`src/rtl/seq_det_pkg.sv`:
```
// Shared constants and helpers for the parametrised serial pattern detector.
// Holds overlap mode encodings, legal pattern-length range and the saturating increment.
package seq_det_pkg;

    localparam logic MODE_NONOVL = 1'b0;
    localparam logic MODE_OVL    = 1'b1;

    localparam int PAT_LEN_MIN = 2;
    localparam int PAT_LEN_MAX = 16;

    // Increment that sticks at the all-ones value of a counter that is 'width' bits wide.
    function automatic logic [31:0] sat_inc(input logic [31:0] cnt, input int unsigned width);
        logic [31:0] max_val;
        max_val = (width >= 32) ? '1 : ((32'd1 << width) - 32'd1);
        return (cnt >= max_val) ? max_val : cnt + 32'd1;
    endfunction

endpackage

```
`src/rtl/match_counter.sv`:
```
// Saturating match counter; a clear wins over a coincident increment.
module match_counter
    import seq_det_pkg::*;
#(
    parameter int COUNT_W = 8
) (
    input  logic               clk,
    input  logic               rst,
    input  logic               inc,
    input  logic               clr,
    output logic [COUNT_W-1:0] cnt
);

    always_ff @(posedge clk or negedge rst) begin
        if (!rst) begin
            cnt <= '0;
        end else if (clr) begin
            cnt <= '0;
        end else if (inc) begin
            cnt <= COUNT_W'(sat_inc(32'(cnt), COUNT_W));
        end
    end

endmodule

```
`src/rtl/seq_detector_param.sv`:
```
// Serial bit-pattern detector with loadable pattern, overlap control and a saturating match count.
// Pattern MSB is the first bit received; w pulses the cycle after the last pattern bit is sampled.
module seq_detector_param
    import seq_det_pkg::*;
#(
    parameter int                  PAT_LEN     = 4,
    parameter logic [PAT_LEN-1:0]  DEFAULT_PAT = 4'b1101,
    parameter int                  COUNT_W     = 8
) (
    input  logic               clk,
    input  logic               rst,
    input  logic               b,
    input  logic               en,
    input  logic               overlap,
    input  logic               pat_load,
    input  logic [PAT_LEN-1:0] pat_in,
    input  logic               cnt_clr,
    output logic               w,
    output logic [COUNT_W-1:0] match_cnt,
    output logic               busy
);

    localparam int                FILL_W = $clog2(PAT_LEN + 1);
    localparam logic [FILL_W-1:0] FULL   = FILL_W'(PAT_LEN);

    if (PAT_LEN < PAT_LEN_MIN || PAT_LEN > PAT_LEN_MAX) begin : g_bad_pat_len
        $error("seq_detector_param: PAT_LEN out of legal range");
    end

    logic [PAT_LEN-1:0] pattern;
    logic [PAT_LEN-1:0] hist;
    logic [FILL_W-1:0]  fill;

    logic [PAT_LEN-1:0] hist_n;
    logic [FILL_W-1:0]  fill_n;
    logic               hit;

    // Next history/fill if this edge samples a bit; a load on the same edge suppresses the hit.
    always_comb begin
        hist_n = {hist[PAT_LEN-2:0], b};
        fill_n = (fill == FULL) ? FULL : fill + 1'b1;
        hit    = en && !pat_load && (fill_n == FULL) && (hist_n == pattern);
    end

    always_ff @(posedge clk or negedge rst) begin
        if (!rst) begin
            pattern <= DEFAULT_PAT;
            hist    <= '0;
            fill    <= '0;
            w       <= 1'b0;
        end else if (pat_load) begin
            pattern <= pat_in;
            hist    <= '0;
            fill    <= '0;
            w       <= 1'b0;
        end else if (en) begin
            w <= hit;
            if (hit) begin
                unique case (overlap)
                    MODE_OVL: begin
                        hist <= hist_n;
                        fill <= FULL;
                    end
                    MODE_NONOVL: begin
                        hist <= '0;
                        fill <= '0;
                    end
                endcase
            end else begin
                hist <= hist_n;
                fill <= fill_n;
            end
        end else begin
            w <= 1'b0;
        end
    end

    assign busy = (fill != '0);

    match_counter #(
        .COUNT_W(COUNT_W)
    ) u_match_counter (
        .clk(clk),
        .rst(rst),
        .inc(hit),
        .clr(cnt_clr),
        .cnt(match_cnt)
    );

endmodule
```
`config.mk`:
```
export PLATFORM = asap7
export DESIGN_NAME = seq_detector_param
export DESIGN_NICKNAME = d
export VERILOG_FILES = /design/src/rtl/seq_det_pkg.sv /design/src/rtl/match_counter.sv /design/src/rtl/seq_detector_param.sv
export SDC_FILE = /design/constraint.sdc
export NUM_CORES = 1
export LEC_CHECK = 0
export BUFFER_PORTS_ARGS = -buffer_cell BUFx2_ASAP7_75t_R
export CAP_MARGIN = 15
export CORE_AREA = 1 1 8.2 8.4
export CORNER = TC
export CTS_BUF_LIST = BUFx2_ASAP7_75t_R
export DETAILED_ROUTE_END_ITERATION = 8
export DIE_AREA = 0 0 9.2 9.4
export GPL_TIMING_DRIVEN = 1
export SETUP_SLACK_MARGIN = 15.0
export SLEW_MARGIN = 10
export SYNTH_ARGS = -nofsm -noshare
export SYNTH_HDL_FRONTEND = slang
export SYNTH_SLANG_ARGS = --single-unit
```
`constraint.sdc`:
```
# times in ps, capacitances in fF
create_clock -name clk -period 230 [get_ports clk]
set_input_delay 46 -clock clk [delete_from_list [all_inputs] [get_ports clk]]
set_output_delay 46 -clock clk [all_outputs]
set_load 3 [all_outputs]
```
==> impl_metrics.tcl, run 1 <==
set metrics [dict create \
    worstReg2RegStart "pattern[2]" \
    first_global_vias 1179 \
    clk_pin_slew_worst_paths_ps 34 \
    status "complete, but fails checks" \
    fin_area_um2 22.8 \
    grt_overflow 0 \
    end_kind "flip-flop" \
    crit_start "pattern[2]" \
    synth_comb_area_leader "simple AND/OR/NAND/NOR gates" \
    wl_m3_um 165 \
    dr.pass1.iters 4 \
    avgSynthCellArea_um2 0.144 \
    synth_compound_area_share_pct 17.1 \
    ant_nets 0 \
    nNetsFinal 192 \
    wl_per_cell_um 1.37 \
    drtIter0Drc 7 \
    gp_congestion 0.561 \
    syn-instance-count 104 \
    post-route-drc-count 0 \
    cp-start-kind "flip-flop" \
    initial_utilization_pct 28.7 \
    dieArea_um2 86.5 \
    drt-total-wl_um 321 \
    setup_violations 13 \
    cp_max_fo 5 \
    seq_area_frac_synth_pct 48.2 \
    rsz0062_at_grt "yes" \
    cts_tree "done" \
    setup_tns_ps -235 \
    p_leak_nw 20.6 \
    cp_num_buf_inv 0 \
    hpwl_um 225 \
    critPathKind "flip-flop to flip-flop" \
    diodes 0 \
    final_cell_mix "BUFx3 (38), DFFASRHQNx1 (19), TIEHIx1 (19)" \
    vias_per_cell 5.22 \
    worstPathRequired_ps 273 \
    io_pins 21 \
    vdd_drop_max_v 0.00218 \
    power_density_mw_per_mm2 6480 \
    skew_ps 3.91 \
    worstMarginPinSlew_ps 91.7 \
    vias 1221 \
    crit_slowest_cell "DFFASRHQNx1" \
    cts_buffers 3 \
    layout_min_cycle_time_ps 255 \
    grt_util_all_layers_pct 4.64 \
    cp.arrival_ps 298 \
    hold_viol 0 \
    layout_commonest_cell "BUFx3" \
    core_um2 52.0 \
    core.rowCount 27 \
    max_stage_delay_ps 72 \
    dpl_cell_area_um2 20.4 \
    grt_first_pass_wirelength_um 520 \
    ys_types 28 \
    layout_setup_ws_ps -25.1 \
    drive_above_1_share_pct 47.2 \
    ctsHtreeMaxLevel 1 \
    clock-sinks 19 \
    root_buffer "BUFx2" \
    hp-class "primary input to async pin" \
    slew_viol_final 0 \
    syn_area_um2 14.9 \
    r2r_setup_slack_ps -25 \
    route.m4.wl_um 31 \
    die_x_um 9.20 \
    die_y_um 9.40 \
    synthAdderAreaFrac_pct 0 \
    ys_warn_count 1 \
    synth-simple-area-share_pct 21.1 \
    hold_buffers 0 \
    grt_max_degree 20 \
    cts.path.max_buffers 2 \
    path_delay_family "simple AND/OR/NAND/NOR gates" \
    ys_ff_latch 19 \
    maxCapViolCount 0 \
    relSlewSlack_pct 71.3 \
    insertion_delay_ps 47 \
    violations "setup timing" \
    wl_m2_um 117 \
    fmax_ghz 3.92 \
    area_growth_pct 52.9 \
    crit_path_cell_trace "XOR2x1 > OR3x1 > AO211x2 > OR4x1 > OA211x2" \
    port_buffers 20 \
    synth_xor_area_share_pct 5.57 \
    fin_crit_sh_pct 111 \
]
==> final cells by class <==
class | count | area [µm²]
fill | 266 | 29.1
sequential | 19 | 7.20
multi-input combinational | 62 | 6.77
timing repair buffer | 55 | 5.00
tap | 54 | 1.57
inverter | 21 | 1.17
tie | 19 | 0.831
clock buffer | 4 | 0.292
==> cell families (layout without fill, tap and decap cells) <==
| family | Yosys count | after routing |
|---|---|---|
| AND/OR/NAND/NOR | 34 | 34 |
| buffers and inverters | 23 | 80 |
| AO/OA/AOI/OAI | 22 | 23 |
| flip-flops | 19 | 19 |
| XOR/XNOR | 5 | 5 |
| other | 1 | 19 |
==> flip-flops by register name (all words and copies together), names as in the netlist <==
| name | cells |
|---|---|
| fill | 3 |
| u_match_counter.cnt | 8 |
| pattern | 4 |
| hist | 3 |
| w | 1 |
==> what timing repair did <==
action | 4_1_cts | 5_1_grt
gates resized for setup | 17 | 9
setup endpoints to repair | 20 | 21
pin swaps | 14 | 4
cloned | 1 | 0
setup buffers | 12 | 6
==> path summary, 6_finish.rpt <==
kind                                           to  cells after the start
max                        u_match_counter.cnt[5]                      5
min                                             w                      1
max reg2reg                u_match_counter.cnt[5]                      5
min reg2reg                               hist[2]                      2
max in group asynchronous              pattern[2]                      1
min in group clk                       pattern[0]                      2
==> per-layer routing <==
layer / part of all wire [%] / track usage [%]
M7: 0 / 0
M6: 0 / 0
M5: 1.9 / 0.896
M4: 9.7 / 2.28
M3: 51 / 9.64
M2: 36 / 9.68
==> Yosys cell counts <==
cell type	instances	area [µm²]
DFFASRHQNx1	19	7.20
INVx1	19	0.831
NOR2x1	8	0.700
OR3x1	8	0.700
AO21x1	7	0.612
AND3x1	6	0.525
AO32x1	4	0.467
AND2x2	3	0.262
OA211x2	3	0.350
OA21x2	3	0.306
OR4x1	3	0.306
AOI211x1	2	0.350
BUFx2	2	0.146
OR2x2	2	0.175
XOR2x2	2	0.321
AND4x2	1	0.117
AO211x2	1	0.233
AOI21x1	1	0.117
INVx2	1	0.0583
INVx6	1	0.117
NAND2x1	1	0.0875
NOR3x1	1	0.160
OAI21x1	1	0.117
OR5x1	1	0.117
TIEHIx1	1	0.0437
XNOR2x1	1	0.175
XNOR2x2	1	0.160
XOR2x1	1	0.175
==> where the power goes <==
part	leakage [nW]	internal (W)	switching [W]
combinational	17.5	0.0000174	0.0000159
sequential	2.84	0.0000629	0.00000278
clock	0.273	0.0000178	0.0000312
==> stage by stage <==
stage | utilization [%] | setup WS [ps] | hold slack, ps | power (W) | cells
floorplan | - | -22.3 | 19.3 | 0.0000855 | 122
global placement | 39.2 | -18.2 | 61.3 | 0.0000981 | 214
detailed placement | 39.2 | -23.2 | 62.2 | 0.0000984 | 214
CTS | 42.6 | -21.3 | 5.60 | 0.000148 | 229
global route | 43.9 | -29.6 | 4.39 | 0.000152 | 234
finish | 43.9 | -25.1 | 4.56 | 0.000148 | 234
==> worst register-to-register path, stage by stage, from the launching register on <==
cell and delay (ps):
DFFASRHQNx1 72, XOR2x1 31, OR3x1 35, AO211x2 37
OR4x1 42, OA211x2 34
No activity file was read; power rests on OpenSTA's default activity.
==> run 2, diff against run 1 <==
Settings changed: CORE_AREA 1 1 8.2 8.4 to 1 1 6.5 10.7, DIE_AREA 0 0 9.2 9.4 to 0 0 7.5 11.7.
==> run 2 against run 1 <==
  * Setup slack better by 1.9 ps
  * Fmax up 0.75%
  * Power down 1.6%
  * Register-to-register slack better by 2 ps
  * Sequential cell count unchanged
  * Clock skew up 0.48 ps
  * The flow still finishes with violations (setup timing)
  * Utilization up 1.7 points
==> impl_metrics.tcl, run 2 (synthesis gave the netlist of run 1 again) <==
set metrics [dict create \
    diodes 0 \
    nNetsFinal 195 \
    grt_overflow 0 \
    hold_buffers 0 \
    cts.path.max_buffers 2 \
    worstPathRequired_ps 273 \
    area_growth_pct 57.7 \
    core.rowCount 35 \
    skew_ps 4.38 \
    largest_register_ff_count 8 \
    post-route-drc-count 0 \
    hold_viol 0 \
    drive_above_1_share_pct 47.5 \
    slew_viol_final 0 \
    clk_pin_slew_worst_paths_ps 35 \
    fmax_ghz 3.95 \
    cts_tree "done" \
    dp_slack_ps -23.0 \
    final_cell_mix "BUFx3 (39), DFFASRHQNx1 (19), TIEHIx1 (19)" \
    crit_slowest_cell "DFFASRHQNx1" \
    end_kind "flip-flop" \
    die_y_um 11.7 \
    fin_area_um2 23.5 \
    die_x_um 7.50 \
    whs_ps 2.45 \
    dpl.cell_count 230 \
    cp.arrival_ps 296 \
    dr.pass1.iters 2 \
    ctsHtreeMaxLevel 1 \
    wl_per_cell_um 1.31 \
    setup_tns_ps -212 \
    port_buffers 20 \
    p_leak_nw 21.2 \
    rsz0062_at_grt "yes" \
    core_um2 51.5 \
    power_density_mw_per_mm2 6190 \
    dpl_cell_area_um2 20.8 \
    layout_commonest_cell "BUFx3" \
    first_global_vias 1270 \
    crit_path_cell_trace "XOR2x1 > OR3x1 > AO211x2 > OR4x1 > OA211x2" \
    setup_violations 13 \
    grt_util_all_layers_pct 4.85 \
    drtIter0Drc 23 \
    status "complete, but fails checks" \
    fin_crit_sh_pct 110 \
    hpwl_um 258 \
    nFillCells 258 \
    ant_nets 0 \
    initial_utilization_pct 29.0 \
    vias 1231 \
    violations "setup timing" \
    root_buffer "BUFx2" \
    clock-sinks 19 \
    layoutNonFillerInstCount 253 \
    gp_congestion 0.491 \
    top_regs "u_match_counter.cnt x8, pattern x4" \
    grt_first_pass_wirelength_um 558 \
    layout_min_cycle_time_ps 253 \
    cp-start-kind "flip-flop" \
    regMostFlops "u_match_counter.cnt" \
    grt_max_degree 20 \
    relSlewSlack_pct 71.5 \
    dieArea_um2 87.8 \
    drt-total-wl_um 332 \
    hp-class "primary input to async pin" \
    layout_setup_ws_ps -23.2 \
    vdd_drop_max_v 0.00354 \
    maxCapViolCount 0 \
    insertion_delay_ps 47 \
    cts_buffers 3 \
    max_stage_delay_ps 73 \
    vias_per_cell 4.87 \
    worstMarginPinSlew_ps 91.2 \
    cp_max_fo 5 \
    critPathKind "flip-flop to flip-flop" \
    io_pins 21 \
]
-- run 2: changes by cell type in the layout (fill, tap and decap cells not counted), sizes merged --
cell  before  now
INV       21   22
BUF       59   61
-- run 2: path summary, 6_finish.rpt --
check	startpoint	to	slack (ps)	cells past startpoint
hold reg to reg	u_match_counter.cnt[7]	u_match_counter.cnt[7]	76	2
setup reg to reg	hist[1]	u_match_counter.cnt[5]	-23	5
min in group clk	pat_in[1]	pattern[1]	12	2
max in group asynchronous	rst	pattern[3]	175	1
setup / recovery	hist[1]	u_match_counter.cnt[5]	-23	5
hold / removal	rst	u_match_counter.cnt[5]	2	1
-- run 2: repair_timing --
item | in CTS | in global routing
gates cloned | 1 | 0
setup endpoints to repair | 19 | 21
pin swaps | 19 | 4
resized for setup | 14 | 8
setup buffers | 13 | 5
-- run 2: cell type report --
type,count,area [µm²],area share [%]
inverter,21,1.12,4.77
multi-input combinational,62,6.77,28.7
timing repair buffer,58,5.31,22.5
sequential,19,7.20,30.6
clock buffer,3,0.219,0.929
tap,70,2.04,8.67
clock inverter,1,0.0583,0.248
tie,19,0.831,3.53
-- run 2: power breakdown --
group	internal, W	switching (W)
clock	0.0000147	0.0000315
sequential	0.0000629	0.00000270
combinational	0.0000177	0.0000162
total	0.0000953	0.0000504
-- run 2: per-stage QoR --
| step | util (%) | total power (W) |
|---|---|---|
| finish | 45.7 | 0.000146 |
| detailed placement | 40.4 | 0.0000992 |
| CTS | 44.4 | 0.000146 |
| global route | 45.7 | 0.000150 |
| floorplan | - | 0.0000855 |
| global placement | 40.4 | 0.0000991 |
-- run 2: worst max-delay path, delay by kind of cell, from the launching register on --
family / cells / cell delay [ps]
xor+xnor: 1 / 31
simple gates: 2 / 76
compound gates: 2 / 70
flops: 1 / 73
-- run 2: metal layers --
metal | GRT usage (%) | routed length [µm]
M5 | 2.48 | 18
M4 | 0.832 | 21
M7 | 0 | 0
M2 | 8.04 | 92
M6 | 0 | 0
M3 | 11.9 | 201
==> run 3, diff against run 2 <==
Settings changed: CORE_AREA 1 1 6.5 10.7 to 1 1 10.3 6.8, DIE_AREA 0 0 7.5 11.7 to 0 0 11.3 7.8.
==> run 3 against run 2 <==
  * The run still ends with setup timing unresolved
  * Fmax grew 0.33%
  * First-iteration DRC count up 74%
  * Sequential cell count stayed put
  * Clock skew is 0.45 ps lower
  * Via count grew 1.5%
  * Sequential share of layout area grew 1.3 points
  * Critical path type unchanged
  * Critical endpoint unchanged
  * Largest power group unchanged
  * Highest routed layer unchanged
==> impl_metrics.tcl, run 3 (synthesis gave the netlist of run 1 again) <==
set metrics [dict create \
    die_x_um 11.3 \
    layout_commonest_cell "BUFx3" \
    die_y_um 7.80 \
    fin_crit_sh_pct 110 \
    layout_setup_ws_ps -22.4 \
    clock-sinks 19 \
    hold_viol 0 \
    crit_start "hist[1]" \
    core.rowCount 21 \
    vias 1250 \
    setup_tns_ps -221 \
    port_buffers 20 \
    area_growth_pct 51.5 \
    clk_pin_slew_worst_paths_ps 33 \
    hpwl_um 231 \
    status "complete, but fails checks" \
    core_um2 52.4 \
    relSlewSlack_pct 71.3 \
    first_global_vias 1175 \
    dr.pass1.iters 2 \
    maxCapViolCount 0 \
    path_delay_family "simple AND/OR/NAND/NOR gates" \
    p_leak_nw 20.8 \
    worstMarginPinSlew_ps 92.0 \
    cp-endpoint "u_match_counter.cnt[5]" \
    cts_tree "done" \
    diodes 0 \
    worstPathRequired_ps 272 \
    insertion_delay_ps 46 \
    dp_slack_ps -23.1 \
    initial_utilization_pct 28.5 \
    skew_ps 3.94 \
    worstReg2RegStart "hist[1]" \
    vias_per_cell 5.56 \
    post-route-drc-count 0 \
    max_stage_delay_ps 73 \
    gp_congestion 0.497 \
    layoutNonFillerInstCount 225 \
    violations "setup timing" \
    worst-path-stages 5 \
    largest_register_ff_count 8 \
    slew_viol_final 0 \
    final_cell_mix "BUFx3 (41), DFFASRHQNx1 (19), TIEHIx1 (19)" \
    ff2ff_path_depth 5 \
    rr_endpoint "u_match_counter.cnt[5]" \
    end_kind "flip-flop" \
    vdd_drop_max_v 0.00312 \
    rsz0062_at_grt "yes" \
    cp-start-kind "flip-flop" \
    crit_path_cell_trace "XOR2x1 > OR3x1 > AO211x2 > OR4x1 > OA211x2" \
    root_buffer "BUFx2" \
    fin_area_um2 22.6 \
    regMostFlops "u_match_counter.cnt" \
    hold_buffers 0 \
    io_pins 21 \
    drtIter0Drc 40 \
    dieArea_um2 88.1 \
    critPathKind "flip-flop to flip-flop" \
    cp_num_buf_inv 0 \
    layout_min_cycle_time_ps 252 \
    r2r_setup_slack_ps -22 \
    setup_violations 14 \
    cts.path.max_buffers 2 \
    power_density_mw_per_mm2 6530 \
    fmax_ghz 3.96 \
    crit_slowest_cell "DFFASRHQNx1" \
    drt-total-wl_um 327 \
    grt_first_pass_wirelength_um 535 \
    grt_overflow 0 \
    dpl.cell_count 201 \
    grt_util_all_layers_pct 4.76 \
    grt_max_degree 20 \
    ctsHtreeMaxLevel 1 \
    dpl_cell_area_um2 19.9 \
    cp_max_fo 5 \
    top_regs "u_match_counter.cnt x8, pattern x4" \
    nNetsFinal 195 \
    ant_nets 0 \
    cp.arrival_ps 295 \
    hp-class "primary input to async pin" \
    cts_buffers 3 \
    wl_per_cell_um 1.45 \
    drive_above_1_share_pct 47.0 \
]
==> run 3: changes by cell type in the layout (fill, tap and decap cells not counted), sizes merged <==
cell,previous run,this run
BUF,61,62
INV,22,21
==> run 3: per-layer routing <==
layer	up-vias	wire length (µm)	track usage, %
M1	489	-	-
M2	682	137	11.1
M3	72	147	8.81
M4	7	36	2.82
M5	0	5	0.652
M6	0	0	0
M7	-	0	0
==> run 3: metrics by stage <==
step	power, W	util (%)	hold WS, ps
after detailed placement	0.0000990	38.0	62.7
after global placement	0.0000989	38.0	61.6
after CTS	0.000148	41.2	5.76
final	0.000148	43.2	5.23
after floorplan	0.0000855	-	19.3
after global routing	0.000154	43.2	3.71
==> run 3: cell type report <==
cell class | count | area [µm²]
fillers | 277 | 29.7
flip-flops and latches | 19 | 7.20
multi-input cells | 62 | 6.77
repair buffers | 58 | 5.19
well taps | 42 | 1.22
inverters | 21 | 1.11
tie cells | 19 | 0.831
clock buffers | 4 | 0.292
==> run 3: worst min path at each step <==
stage	start	end	slack (ps)
6_report	rst	u_match_counter.cnt[5]	5
5_1_grt	rst	w	4
4_1_cts	rst	w	6
3_5_place_dp	rst	w	63
3_3_place_gp	rst	w	62
2_1_floorplan	rst	pattern[0]	19
==> run 3: repair_timing <==
action | CTS | global route
setup endpoints to repair | 19 | 22
gates cloned | 1 | 0
resized for setup | 10 | 10
pin swaps | 12 | 8
setup buffers | 11 | 9
==> run 3: power by group <==
group,total [W],switching (W),internal [W]
sequential,0.0000657,0.00000281,0.0000629
clock,0.0000478,0.0000300,0.0000178
combinational,0.0000341,0.0000161,0.0000180
